[config.mk]
export PLATFORM = ihp-sg13g2
export DESIGN_NAME = alu_issue_ctrl
export DESIGN_NICKNAME = d
export VERILOG_FILES = /design/src/rtl/alu_pkg.sv /design/src/rtl/alu_funct_decode.sv /design/src/rtl/alu_issue_ctrl.sv
export SDC_FILE = /design/constraint.sdc
export NUM_CORES = 1
export LEC_CHECK = 0
export ABC_AREA = 1
export BUFFER_PORTS_ARGS = -buffer_cell sg13g2_buf_2
export CELL_PAD_IN_SITES_DETAIL_PLACEMENT = 0
export CELL_PAD_IN_SITES_GLOBAL_PLACEMENT = 2
export CORE_ASPECT_RATIO = 0.8
export CORE_MARGIN = 22
export CORE_UTILIZATION = 34
export DETAILED_ROUTE_END_ITERATION = 8
export PLACE_DENSITY_LB_ADDON = 0.2
export SLEW_MARGIN = 20
export SYNTH_ARGS = -nofsm -noshare
export SYNTH_HDL_FRONTEND = slang
export SYNTH_SLANG_ARGS = --single-unit
[constraint.sdc]
create_clock -name clk -period 3.76 [get_ports clk]
set_clock_uncertainty 0.15 [all_clocks]
set_input_delay 0.752 -clock clk [delete_from_list [all_inputs] [get_ports clk]]
set_output_delay 0.752 -clock clk [all_outputs]
set_load 0.01 [all_outputs]
[src/rtl/alu_pkg.sv]
// Shared constants for the ALU issue controller: function codes, ALU select
// codes, response error codes and the controller state encoding.
package alu_pkg;

  localparam logic [3:0] SEL_ADD  = 4'd0;
  localparam logic [3:0] SEL_SUB  = 4'd1;
  localparam logic [3:0] SEL_AND  = 4'd2;
  localparam logic [3:0] SEL_OR   = 4'd3;
  localparam logic [3:0] SEL_SLT  = 4'd4;
  localparam logic [3:0] SEL_PASS = 4'd5;
  localparam logic [3:0] SEL_MUL  = 4'd6;
  localparam logic [3:0] SEL_DIV  = 4'd7;
  localparam logic [3:0] SEL_EQ   = 4'd8;
  localparam logic [3:0] SEL_ZTST = 4'd9;

  localparam logic [5:0] FN_ADD  = 6'h20;
  localparam logic [5:0] FN_SUB  = 6'h22;
  localparam logic [5:0] FN_AND  = 6'h24;
  localparam logic [5:0] FN_OR   = 6'h25;
  localparam logic [5:0] FN_SLT  = 6'h2A;
  localparam logic [5:0] FN_PASS = 6'h00;
  localparam logic [5:0] FN_MUL  = 6'h18;
  localparam logic [5:0] FN_DIV  = 6'h1A;
  localparam logic [5:0] FN_EQ   = 6'h30;
  localparam logic [5:0] FN_ZTST = 6'h31;

  localparam logic [1:0] ERR_OK   = 2'b00;
  localparam logic [1:0] ERR_ILL  = 2'b01;
  localparam logic [1:0] ERR_DIV0 = 2'b10;

  typedef enum logic [1:0] {
    ST_IDLE = 2'd0,
    ST_WAIT = 2'd1,
    ST_HOLD = 2'd2
  } state_t;

endpackage

[src/rtl/alu_funct_decode.sv]
// Combinational translation of a 6-bit function code into the ALU select
// code, flagging codes the ALU does not implement.
module alu_funct_decode
  import alu_pkg::*;
(
  input  logic [5:0] funct,
  output logic       legal,
  output logic [3:0] sel
);

  always_comb begin
    legal = 1'b1;
    sel   = SEL_ADD;
    case (funct)
      FN_ADD:  sel = SEL_ADD;
      FN_SUB:  sel = SEL_SUB;
      FN_AND:  sel = SEL_AND;
      FN_OR:   sel = SEL_OR;
      FN_SLT:  sel = SEL_SLT;
      FN_PASS: sel = SEL_PASS;
      FN_MUL:  sel = SEL_MUL;
      FN_DIV:  sel = SEL_DIV;
      FN_EQ:   sel = SEL_EQ;
      FN_ZTST: sel = SEL_ZTST;
      default: legal = 1'b0;
    endcase
  end

endmodule

[src/rtl/alu_issue_ctrl.sv]
// Initiator for a combinational ALU: accepts an op, drives the ALU for
// ALU_LAT cycles, captures the result and returns it over a response handshake.
module alu_issue_ctrl
  import alu_pkg::*;
#(
  parameter int W       = 32,
  parameter int ALU_LAT = 1
) (
  input  logic         clk,
  input  logic         rst,
  input  logic         op_valid,
  output logic         op_ready,
  input  logic [5:0]   op_funct,
  input  logic [W-1:0] op_a,
  input  logic [W-1:0] op_b,
  output logic [W-1:0] alu_ea,
  output logic [W-1:0] alu_eb,
  output logic [3:0]   alu_sel,
  input  logic [W-1:0] alu_res,
  input  logic         alu_flag,
  output logic         res_valid,
  input  logic         res_ready,
  output logic [W-1:0] res_data,
  output logic         res_zero,
  output logic [1:0]   res_err,
  output logic         busy
);

  localparam logic [3:0] LAT_LOAD = 4'(ALU_LAT - 1);

  state_t     state;
  state_t     state_next;
  logic [3:0] cnt;
  logic       dec_legal;
  logic [3:0] dec_sel;
  logic       accept;
  logic       div_zero;
  logic       issue;
  logic       trap;
  logic       capture;

  alu_funct_decode u_decode (
    .funct (op_funct),
    .legal (dec_legal),
    .sel   (dec_sel)
  );

  // Traps skip the ALU entirely and go straight to the response stage.
  assign accept   = op_valid && op_ready;
  assign div_zero = (op_funct == FN_DIV) && (op_b == '0);
  assign issue    = accept && dec_legal && !div_zero;
  assign trap     = accept && !(dec_legal && !div_zero);
  assign capture  = (state == ST_WAIT) && (cnt == 4'd0);

  always_ff @(posedge clk) begin
    if (rst) state <= ST_IDLE;
    else     state <= state_next;
  end

  always_comb begin
    state_next = state;
    case (state)
      ST_IDLE: begin
        if (issue)     state_next = ST_WAIT;
        else if (trap) state_next = ST_HOLD;
      end
      ST_WAIT: if (cnt == 4'd0) state_next = ST_HOLD;
      ST_HOLD: if (res_ready)   state_next = ST_IDLE;
      default: state_next = ST_IDLE;
    endcase
  end

  always_comb begin
    op_ready  = (state == ST_IDLE);
    busy      = (state != ST_IDLE);
    res_valid = (state == ST_HOLD);
  end

  // ALU operand registers only move on a legal accept so the ALU sees stable inputs.
  always_ff @(posedge clk) begin
    if (rst) begin
      alu_ea  <= '0;
      alu_eb  <= '0;
      alu_sel <= 4'd0;
    end else if (issue) begin
      alu_ea  <= op_a;
      alu_eb  <= op_b;
      alu_sel <= dec_sel;
    end
  end

  always_ff @(posedge clk) begin
    if (rst)                                cnt <= 4'd0;
    else if (issue)                         cnt <= LAT_LOAD;
    else if (state == ST_WAIT && cnt != 0)  cnt <= cnt - 4'd1;
  end

  always_ff @(posedge clk) begin
    if (rst) begin
      res_data <= '0;
      res_zero <= 1'b0;
      res_err  <= ERR_OK;
    end else if (trap) begin
      res_data <= '0;
      res_zero <= 1'b1;
      res_err  <= dec_legal ? ERR_DIV0 : ERR_ILL;
    end else if (capture) begin
      res_data <= alu_res;
      res_zero <= alu_flag;
      res_err  <= ERR_OK;
    end
  end

endmodule

# Word level (Yosys, flattened, before mapping)
# Index checks and enable logic that the tools add are counted.
# totals
ff_bits,109
out_inout_bits,106
inputBits,107
# classes
reduce_logical,21
addsub,1
mux,12
n_eq_ne,14
# op_table
cell,count
equality test 6 bit (second input constant),7
case mux 4 bit (9 select lines),1
zero test 32 bit,1
2-to-1 mux 2 bit,7
equality test 6 x 5 -> 1 bit (second input constant),2
OR reduction 10 bit,1
logical AND 1 bit,8
zero test 6 bit,1
case mux 2 bit (3 select lines),1
zero test 4 bit,1
!= test 2 x 1 -> 1 bit (second input constant),2
nonzero test 2 bit,2
nonzero test 4 bit,1
OR reduction 2 bit,2
subtractor 4 x 1 -> 4 bit (second input constant),1
2-to-1 mux 1 bit,3
!= test 3 x 1 -> 1 bit (second input constant),1
AND reduction 3 bit,1
equality test 2 x 1 -> 1 bit (second input constant),1
equality test 2 bit (second input constant),1
zero test 1 bit,2
zero test 2 bit,1

# Longest topological paths before layout
# Gate-level depths: netlist (run 1).
# depth
depth_word,9
depth_mapped,12

# Modules after synthesis
# A second synthesis (run 1) with hierarchy kept.
# hier_totals
cells_unflattened,557
hier_area_um2,9322.3
# modules_own_cells
module,cells_per_inst,area_each_um2,instances
alu_issue_ctrl,523,9037.5,1
alu_funct_decode,34,284.9,1

# Worst setup path after synthesis (run 1)
# No wires, ideal clock.
# synth_path
path_kind,input port to flip-flop
start,input op_funct[3]
end,register alu_eb[10]
slack_ps,1905
arrival_time_ps,1585
path_stages,12
t_required_ps,3490
setup_time_ps,120
cell_sequence,inv_2 -> nor2_2 -> nand3_1 -> nand2_2 -> nor2_2 -> nand2_2 -> nand3_1 -> buf_8 -> buf_16 -> buf_8 -> nor2b_1 -> nor2_2
# synth_via
elab_chain_len,5
word_cells_on_any_way,16
cone_classes,9 x eq/ne; 1 x mux; 6 x reduce/logical
# synth_rtl
item,line_no,text
from (decl),alu_issue_ctrl.sv:13,"input logic [5:0] op_funct,"
equality test 6 x 5 -> 1 bit (tied with other cells),"alu_funct_decode.sv:14, alu_issue_ctrl.sv:50",
OR reduction 10 bit (no line),-,
2-to-1 mux 1 bit,alu_funct_decode.sv:14,case (funct)
logical AND 1 bit,alu_issue_ctrl.sv:51,assign issue = accept && dec_legal && !div_zero;
logical AND 1 bit (*),alu_issue_ctrl.sv:51,
to (signal assigned),alu_issue_ctrl.sv:87,alu_eb <= op_b;
to (decl),alu_issue_ctrl.sv:17,"output logic [W-1:0] alu_eb,"
# Mark *: on every way between the ends. The rest lies on a longest branch, timed or not.
# A chain may end at the register's enable or synchronous reset.

# Worst setup path in the final report (run 1)
# layout_path
start,input op_b[27]
end,register alu_ea[21]
# layout_via
elab_chain_len,4
# layout_rtl
item,line_no,text
from (decl),alu_issue_ctrl.sv:15,"input logic [W-1:0] op_b,"
zero test 32 bit,alu_issue_ctrl.sv:50,assign div_zero = (op_funct == FN_DIV) && (op_b == '0);
logical AND 1 bit,alu_issue_ctrl.sv:50,
zero test 1 bit,alu_issue_ctrl.sv:51,
logical AND 1 bit,alu_issue_ctrl.sv:51,
to (signal assigned),alu_issue_ctrl.sv:86,alu_ea <= op_a;
to (decl),alu_issue_ctrl.sv:16,"output logic [W-1:0] alu_ea,"
# Every way passes these cells.

==> reports/qor.txt, run 1 <==
WP data arrival: 2.31 ns
violated checks: max-fanout violations
area grow syn2layout: 31.8%
critical path class: input port to flop
TNS Setup: 0 ns
Synth top area share: 56.1%
Pwr per Cell Area: 224 mW/mm²
fin area: 0.0125 mm²
RSZ-0062 raised after global routing: false
Inserted Diodes: 0
DR iter-0 viols: 216
Wirelength per Cell: 24.8 µm
PortBufs: 212
clock buffer depth: 2
CTS H-tree depth: 4
Die Wd: 231 µm
setup ws final: 1.48 ns
Vias/cell: 4.88
CTS tree: built
synthesized area: 0.00951 mm²
Remaining DRCs: 0
flops & latches, synth: 109
full die area: 0.0447 mm²
sequential cell area fraction in the yosys report: 56.1%
max_slew headroom: 89.7%
Place WS: 1.13 ns
grt total ovfl: 0
Initial Util: 34.6%
Worst Path Max Fanout: 8
R2R Path Start: state[0]
Post-DRT Antenna Nets: 0
antenna violations before repair: 0
FF-to-FF End: alu_ea[26]
post-placement cell count: 881
DR vias: 4393
Clk pin slew, worst setup/hold paths: 0.03 ns
postcts setup bufs: 0
Layout Cells excl Fill: 901
# IOs: 213
pin count of the biggest net entering global routing: 17
Syn. warnings: 1
WL Metal3: 9790 µm
cts hold-fix bufs: 0
share of layout cells above drive strength 1: 28.2%
status: finished, violations left
highest achievable clock rate: 439 MHz
Tcrit/Tclk final: 60.5%
CP endpoint kind: flop
Worst path most repeated cell: buf_1
cts repair resizes: 0
min Tclk post-route: 2.28 ns
final hold slack: 0.145 ns
number of distinct library cells after synthesis: 27
first-pass GRT wire length: 33400 µm
Final Hold Fails: 0
multi-input logic area: 0.00331 mm²
Seq. cell area: 0.00534 mm²
all-layer global routing usage: 6.68%
worst hold stages: 2
Well Taps: 0
DP HPWL: 18800 µm
Power, Total: 2.81 mW
Core Area: 0.0275 mm²
Worst Hold Path EP: cnt[3]
cell taking the most area after synthesis: dfrbpq_1
worst-skew pair later-pin latency: 0.30 ns
maxcap violations: 0
Req. time, crit path: 3.79 ns
worst slew pin tran: 0.257 ns
VDD IR-drop max: 5490 µV
# nets final: 1007
min-delay worst type: flop to flop
final wirelength: 22300 µm
type of origin of the critical path: input port
number of global-route vias before repair: 4861
Num CTS Buffers: 17
Max Slew Vio Count: 0
CP max stage delay: 0.18 ns
max-fanout violation count: 1
Mapped Cells: 549
reg2reg setup slack: 1.94 ns
WL Metal2: 12500 µm
Die H: 194 µm
row count: 39
clock sinks: 109
Crit-path slowest cell: buf_1
DR WL Metal4: 89 µm
root buffer cell: buf_8
Pre-Repair DR Iteration Count: 4
largest cells by area after synthesis: dfrbpq_1 (56%), nor2_1 (6.7%), nor2b_1 (6.6%)
Final Setup Violations: 0
r2r worst-path depth: 10
P_leak: 988 nW
mean post-synth cell area: 17.3 µm²
crit path cell chain: buf_2, nor2_1, nand2_1, nor2_1, nand2_1, nor2b_1, nand2_1, nand3_1, buf_1, buf_1, buf_1, buf_1, nor2b_1, nor2_1
Fill cells: 1748
Hold Path Origin: cnt[3]
Area after DPL: 0.0118 mm²
Finished Core Util: 45.6%
GP Congestion: 0.574
[registers in the layout, indices dropped and copies added, names as in the netlist]
name,flops
state,2
res_zero,1
cnt,4
alu_ea,32
res_data,32
res_err,2
alu_sel,4
alu_eb,32
[routing by layer]
metal	vias up	part of all wire [%]	GRT usage, %
Metal1	2444	-	-
Metal3	35	44	10.9
Metal5	-	0.0090	0
Metal2	1912	56	16.5
Metal4	2	0.40	0
[worst max path at each step]
stage,from,to,slack (ns),depth (start not counted)
after floorplan,op_funct[3],alu_eb[10],1.91,12
after global placement,op_b[27],alu_ea[6],1.16,14
after detailed placement,op_b[28],alu_ea[21],1.13,14
after CTS,op_b[28],alu_ea[20],1.45,14
after global routing,op_b[27],alu_ea[21],1.23,14
final,op_b[27],alu_ea[21],1.48,14
[cell usage in the layout, fill, tap and decap left out, types with 2 or more instances in the layout]
master    instances
inv_1            14
nand4_1           2
nand2_2           6
dfrbpq_1        109
nand2_1          81
buf_2           213
nor2_1           88
nand3_1           8
tiehi           109
buf_16           16
buf_1            45
nor2_2           14
a21oi_1          43
nor2b_1          69
nor3_1            5
inv_2             2
o21ai_1          68
[cells in the mapped netlist]
cell	n
nor3_2	1
nand3b_1	1
buf_16	10
xor2_1	1
or2_1	1
nand2_1	81
o21ai_1	68
and3_1	1
nor2_1	88
tiehi	1
nand2_2	6
nor2_2	14
nand2b_1	1
nand3_1	8
buf_1	11
nor2b_1	69
nor2b_2	1
dfrbpq_1	109
nor3_1	5
buf_4	2
nor4_1	1
inv_2	2
inv_1	11
a21oi_1	43
nand4_1	2
buf_8	8
buf_2	3
[layout make-up]
cell class / count / area share [%]
inverter: 13 / 0.593
tie: 109 / 6.31
clock buffer: 17 / 5.97
multi-input combinational: 392 / 26.4
sequential: 109 / 42.6
timing repair buffer: 258 / 18.0
clock inverter: 3 / 0.130
[critical path: cells and delay by family]
kind                   cells  cell delay (ns)
buffers and inverters      5             0.72
and+or+nand+nor            9             0.82
[cell families after synthesis]
logic type                synth area share, %
xor gates and xnor gates                0.153
other                                  0.0763
DFF                                      56.1
AOI/OAI and AO/OA                        10.6
buffers and inverters                    8.96
and+or+nand+nor                          24.1
[where the power goes]
| group | switching (mW) | total (mW) | internal (mW) |
|---|---|---|---|
| logic | 0.112 | 0.199 | 0.0876 |
| clock network | 0.334 | 0.974 | 0.639 |
| registers | 0.0133 | 1.64 | 1.62 |
| total | 0.459 | 2.81 | 2.35 |
(Power assumes the default switching activity.)
==> run 2: changes to the inputs <==
--- a/config.mk
+++ b/config.mk
@@ -11,7 +11,7 @@
 export CELL_PAD_IN_SITES_GLOBAL_PLACEMENT = 2
 export CORE_ASPECT_RATIO = 0.8
 export CORE_MARGIN = 22
-export CORE_UTILIZATION = 34
+export CORE_UTILIZATION = 32
 export DETAILED_ROUTE_END_ITERATION = 8
 export PLACE_DENSITY_LB_ADDON = 0.2
 export SLEW_MARGIN = 20
==> constraint.sdc (replaced) <==
create_clock -name clk -period 2.3 [get_ports clk]
set_clock_uncertainty 0.15 [all_clocks]
set_input_delay 0.46 -clock clk [delete_from_list [all_inputs] [get_ports clk]]
set_output_delay 0.46 -clock clk [all_outputs]
set_load 0.01 [all_outputs]
==> reports/qor.txt, run 2 (synthesized netlist as in run 1, its figures left out) <==
CTS H-tree depth: 4 (unchanged)
most common cell after layout, fill and taps aside: buf_2
cts hold-fix bufs: 0 (unchanged)
Wirelength per Cell: 24.9 µm (+0.24%)
number of global-route vias before repair: 4911 (+1.0%)
Final Setup Violations: 0 (unchanged)
Post-DRT Antenna Nets: 0 (unchanged)
Crit-path slowest cell: buf_1
Final Hold Fails: 0 (unchanged)
P_int: 3.85 mW (+64%)
final wirelength: 22700 µm (+1.5%)
status: finished, violations left
switch share: 16.3% (about the same)
worst slew pin tran: 0.193 ns (-0.0640 ns)
Vias/cell: 4.82 (-1.2%)
maxcap violations: 0 (unchanged)
CP max stage delay: 0.19 ns (about the same)
cts repair resizes: 0 (unchanged)
Layout Cells excl Fill: 912 (+1.2%)
crit path cell chain: buf_2, nor2_1, nand2_1, nor2_1, nand2_1, nor2b_1, nand2_1, nand3_1, buf_8, buf_1, buf_1, o21ai_1, nor2_1
Req. time, crit path: 2.32 ns (-1.47 ns)
multi-input logic area: 0.00331 mm² (unchanged)
top flop regs: alu_ea x32, alu_eb x32, res_data x32
max-fanout violation count: 1 (unchanged)
first-pass GRT wire length: 33800 µm (+1.2%)
most frequent cells in the layout: buf_2 (213), dfrbpq_1 (109), tiehi (109), nor2_1 (88), nand2_1 (81)
DP HPWL: 19100 µm (+1.8%)
VDD IR-drop max: 5410 µV (-1.4%)
Core Area: 0.0291 mm² (+5.7%)
Num CTS Buffers: 17 (unchanged)
row count: 40 (+2.6%)
Die Wd: 237 µm (+2.5%)
area grow syn2layout: 32.9%
min Tclk post-route: 1.66 ns
all-layer global routing usage: 6.47% (-0.21 points)
violated checks: max-fanout violations
Switch Pwr: 752 µW (+64%)
# IOs: 213 (unchanged)
CTS tree: built
GP Congestion: 0.556 (-3.1%)
critical path class: input port to flop
grt total ovfl: 0 (unchanged)
highest achievable clock rate: 602 MHz
P_leak: 1090 nW (+9.8%)
Remaining DRCs: 0 (unchanged)
type of origin of the critical path: input port
clock buffer depth: 2 (unchanged)
CP endpoint kind: flop
clock sinks: 109 (unchanged)
Pwr per Cell Area: 364 mW/mm² (+62%)
postcts setup bufs: 0 (unchanged)
WP data arrival: 1.68 ns (-0.63 ns)
# nets final: 1018 (+1.1%)
part of the power in registers: 58.2% (about the same)
full die area: 0.0469 mm² (+4.9%)
Clock Power Share: 34.6% (about the same)
root buffer cell: buf_8
Pre-Repair DR Iteration Count: 4 (unchanged)
Initial Util: 32.7% (-1.9 points)
DR vias: 4392 (-0.023%)
post-placement cell count: 892 (+1.2%)
PortBufs: 212 (unchanged)
Max Slew Vio Count: 0 (unchanged)
Well Taps: 0 (unchanged)
worst-skew pair later-pin latency: 0.30 ns (about the same)
DR iter-0 viols: 160 (-26%)
Clk pin slew, worst setup/hold paths: 0.03 ns (about the same)
Inserted Diodes: 0 (unchanged)
Seq. cell area: 0.00534 mm² (unchanged)
Fill cells: 1858 (+6.3%)
pin count of the biggest net entering global routing: 17 (unchanged)
Worst Path Max Fanout: 8 (unchanged)
Die H: 198 µm (+2.4%)
Tcrit/Tclk final: 72.2%
share of layout cells above drive strength 1: 28.0% (-0.23 points)
min-delay worst type: flop to flop
TNS Setup: 0 ns (unchanged)
Comb pwr share: 7.2% (about the same)
reg2reg setup slack: 0.64 ns (-1.30 ns)
antenna violations before repair: 0 (unchanged)
max_slew headroom: 92.3% (+2.6 points)
RSZ-0062 raised after global routing: false
[run 2: cell count changes in the layout (fill, tap and decap cells not counted)]
cell,change
buf_1,+10
buf_8,+1
[run 2: metal layers]
| metal | up-vias | track usage [%] | wire length, µm |
|---|---|---|---|
| Metal5 | - | 0 | 0 |
| Metal4 | 0 | 0 | 68 |
| Metal3 | 18 | 10.6 | 10000 |
| Metal2 | 1909 | 15.8 | 12600 |
| Metal1 | 2465 | - | - |
[run 2: power by group through the flow]
stage	clock network, mW	logic (mW)	registers, mW
global placement	0	0.330	2.70
CTS	1.64	0.333	2.68
floorplan	0	0.186	2.71
global route	1.71	0.373	2.68
finish	1.59	0.330	2.68
detailed placement	0	0.332	2.70
[run 2: cell type report]
| cell class | count | area share, % |
|---|---|---|
| flip-flops and latches | 109 | 42.2 |
| clock inverters | 3 | 0.129 |
| clock buffers | 17 | 5.93 |
| inverters | 13 | 0.588 |
| repair buffers | 269 | 18.6 |
| multi-input cells | 392 | 26.2 |
| tie cells | 109 | 6.26 |
[run 2: worst paths after layout]
path                   to  cells after the start     start
max            alu_eb[27]                     13  op_b[27]
max reg2reg  res_data[13]                      9  state[0]
min reg2reg        cnt[3]                      2    cnt[3]
min                cnt[3]                      2    cnt[3]
[run 2: worst max-delay path, delay by kind of cell]
family	cells	cell delay (ns)
AND/OR/NAND/NOR	8	0.63
buffers and inverters	4	0.49
AO/OA/AOI/OAI	1	0.10
[run 2: metrics by stage]
step	worst slack, ns	area, µm²	power, mW	hold slack [ns]	util (%)
floorplan	0.737	10300	2.89	0.120	-
global placement	0.289	11900	3.03	0.137	40.8
detailed placement	0.262	11900	3.03	0.139	40.8
CTS	0.584	12600	4.65	0.149	43.4
global route	0.398	12600	4.76	0.155	43.4
finish	0.640	12600	4.60	0.147	43.4
==> run 3: changes to the inputs <==
==> constraint.sdc (replaced) <==
create_clock -name clk -period 1.7 [get_ports clk]
set_clock_uncertainty 0.15 [all_clocks]
set_input_delay 0.34 -clock clk [delete_from_list [all_inputs] [get_ports clk]]
set_output_delay 0.34 -clock clk [all_outputs]
set_load 0.01 [all_outputs]
==> reports/qor.txt, run 3 (synthesized netlist as in run 1, its figures left out) <==
Hold Path Origin: alu_res[11]
area grow syn2layout: 37.8%
max-fanout violation count: 1 (unchanged)
CP endpoint kind: flop
first-pass GRT wire length: 34100 µm (+0.90%)
min-delay worst type: input port to flop
Post-DRT Antenna Nets: 0 (unchanged)
final wirelength: 23100 µm (+1.8%)
FF-to-FF End: res_data[19]
R2R Path Start: state[0]
root buffer cell: buf_8
Die Wd: 237 µm (unchanged)
r2r worst-path depth: 8 (-1)
most frequent cells in the layout: buf_2 (218), dfrbpq_1 (109), tiehi (109), nor2_1 (88), nand2_1 (81)
critical path class: flop to flop
max_slew headroom: 92.9% (+0.63 points)
top flop regs: alu_ea x32, alu_eb x32, res_data x32
Final Setup Violations: 0 (unchanged)
Core Area: 0.0291 mm² (unchanged)
min Tclk post-route: 1.42 ns
setup ws final: 0.278 ns (-0.362 ns)
Clk pin slew, worst setup/hold paths: 0.03 ns (about the same)
most common cell after layout, fill and taps aside: buf_2
Wirelength per Cell: 24.7 µm (-0.75%)
DR vias: 4463 (+1.6%)
CTS H-tree depth: 4 (unchanged)
maxcap violations: 0 (unchanged)
Pwr per Cell Area: 480 mW/mm² (+32%)
P_leak: 1070 nW (-1.4%)
# nets final: 1041 (+2.3%)
Layout Cells excl Fill: 935 (+2.5%)
CP max stage delay: 0.20 ns (about the same)
WL Metal2: 12600 µm (+0.43%)
grt total ovfl: 0 (unchanged)
WL Metal3: 10300 µm (+2.1%)
# IOs: 213 (unchanged)
postcts setup bufs: 0 (unchanged)
Area after DPL: 0.0123 mm² (+4.0%)
RSZ-0062 raised after global routing: false
worst slew pin tran: 0.178 ns (-0.0159 ns)
Buf/Inv on CP: 2 (-2)
Final Hold Fails: 0 (unchanged)
DR WL Metal4: 205 µm (+200%)
Initial Util: 32.7% (unchanged)
violated checks: max-fanout violations
Max Slew Vio Count: 0 (unchanged)
multi-input logic area: 0.00331 mm² (unchanged)
post-placement cell count: 915 (+2.6%)
all-layer global routing usage: 6.54% (+0.066 points)
Fill cells: 1821 (-2.0%)
share of layout cells above drive strength 1: 29.7% (+1.8 points)
highest achievable clock rate: 703 MHz
Num CTS Buffers: 17 (unchanged)
status: finished, violations left
Worst Path Max Fanout: 8 (unchanged)
crit path cell chain: nor2b_1, nand2_1, nor2_1, nand2_1, buf_1, buf_1, nand2_1, a21oi_1
worst-skew pair later-pin latency: 0.30 ns (about the same)
pin count of the biggest net entering global routing: 17 (unchanged)
number of global-route vias before repair: 4871 (-0.81%)
PortBufs: 212 (unchanged)
CP top delay family: simple AND/OR/NAND/NOR gates
fin area: 0.0131 mm² (+3.7%)
Req. time, crit path: 1.73 ns (-0.59 ns)
Worst Hold Path EP: res_data[11]
Vias/cell: 4.77 (-0.88%)
Die H: 198 µm (unchanged)
CTS tree: built
clock sinks: 109 (unchanged)
worst hold stages: 3 (+1)
WP data arrival: 1.45 ns (-0.23 ns)
Seq. cell area: 0.00534 mm² (unchanged)
Place WS: -0.0552 ns (-0.317 ns)
VDD IR-drop max: 7870 µV (+45%)
row count: 40 (unchanged)
DR iter-0 viols: 105 (-34%)
Tcrit/Tclk final: 83.6%
Well Taps: 0 (unchanged)
reg2reg setup slack: 0.28 ns (-0.36 ns)
cts hold-fix bufs: 0 (unchanged)
DP HPWL: 19300 µm (+0.96%)
Remaining DRCs: 0 (unchanged)
Worst path most repeated cell: nand2_1
Pre-Repair DR Iteration Count: 4 (unchanged)
Inserted Diodes: 0 (unchanged)
clock buffer depth: 2 (unchanged)
antenna violations before repair: 0 (unchanged)
cts repair resizes: 0 (unchanged)
Crit-path slowest cell: dfrbpq_1
Finished Core Util: 45.1% (+1.6 points)
full die area: 0.0469 mm² (unchanged)
type of origin of the critical path: flop
GP Congestion: 0.557 (+0.20%)
-- run 3: changes by cell type in the layout (fill, tap and decap cells not counted), sizes merged --
cell	before	now
buf	286	309
-- run 3: per-layer routing --
layer   vias to the layer above  global-route usage [%]  part of all wire, %
Metal5                        -                       0                    0
Metal4                        0                       0                 0.89
Metal3                       43                    10.7                   44
Metal2                     1905                    16.0                   55
Metal1                     2515                       -                    -
-- run 3: through the flow --
stage	hold WS (ns)	total power [mW]	setup TNS (ns)
floorplan	0.120	3.92	0
global placement	0.134	4.15	-1.18
detailed placement	0.137	4.15	-0.726
CTS	0.0389	6.36	0
global route	0.0312	6.50	0
finish	0.0629	6.29	0
-- run 3: final cells by class --
class	instances	area share, %
Clock buffer	17	5.71
Clock inverter	3	0.125
Inverter	13	0.567
Multi-Input combinational cell	392	25.3
Sequential cell	109	40.7
Tie cell	109	6.03
Timing Repair Buffer	292	21.6
-- run 3: worst max-delay path by stage --
stage	startpoint	endpoint	slack, ns	cells past startpoint
final	state[0]	res_data[19]	0.28	8
after global routing	state[0]	res_data[0]	0.11	8
after CTS	state[0]	res_data[19]	0.25	8
after detailed placement	op_b[27]	alu_eb[7]	-0.06	12
after global placement	op_b[27]	alu_eb[11]	-0.05	12
after floorplan	op_funct[3]	alu_eb[10]	0.26	12
-- run 3: where the power goes --
part,switching [mW],internal [mW],total [mW]
combinational,0.256,0.240,0.496
clock,0.763,1.42,2.18
sequential,0.0292,3.59,3.62
-- run 3: tightest hold or removal path: stages --
cell	delay, ns
buf_2	0.06
nand2_1	0.03
a21oi_1	0.05
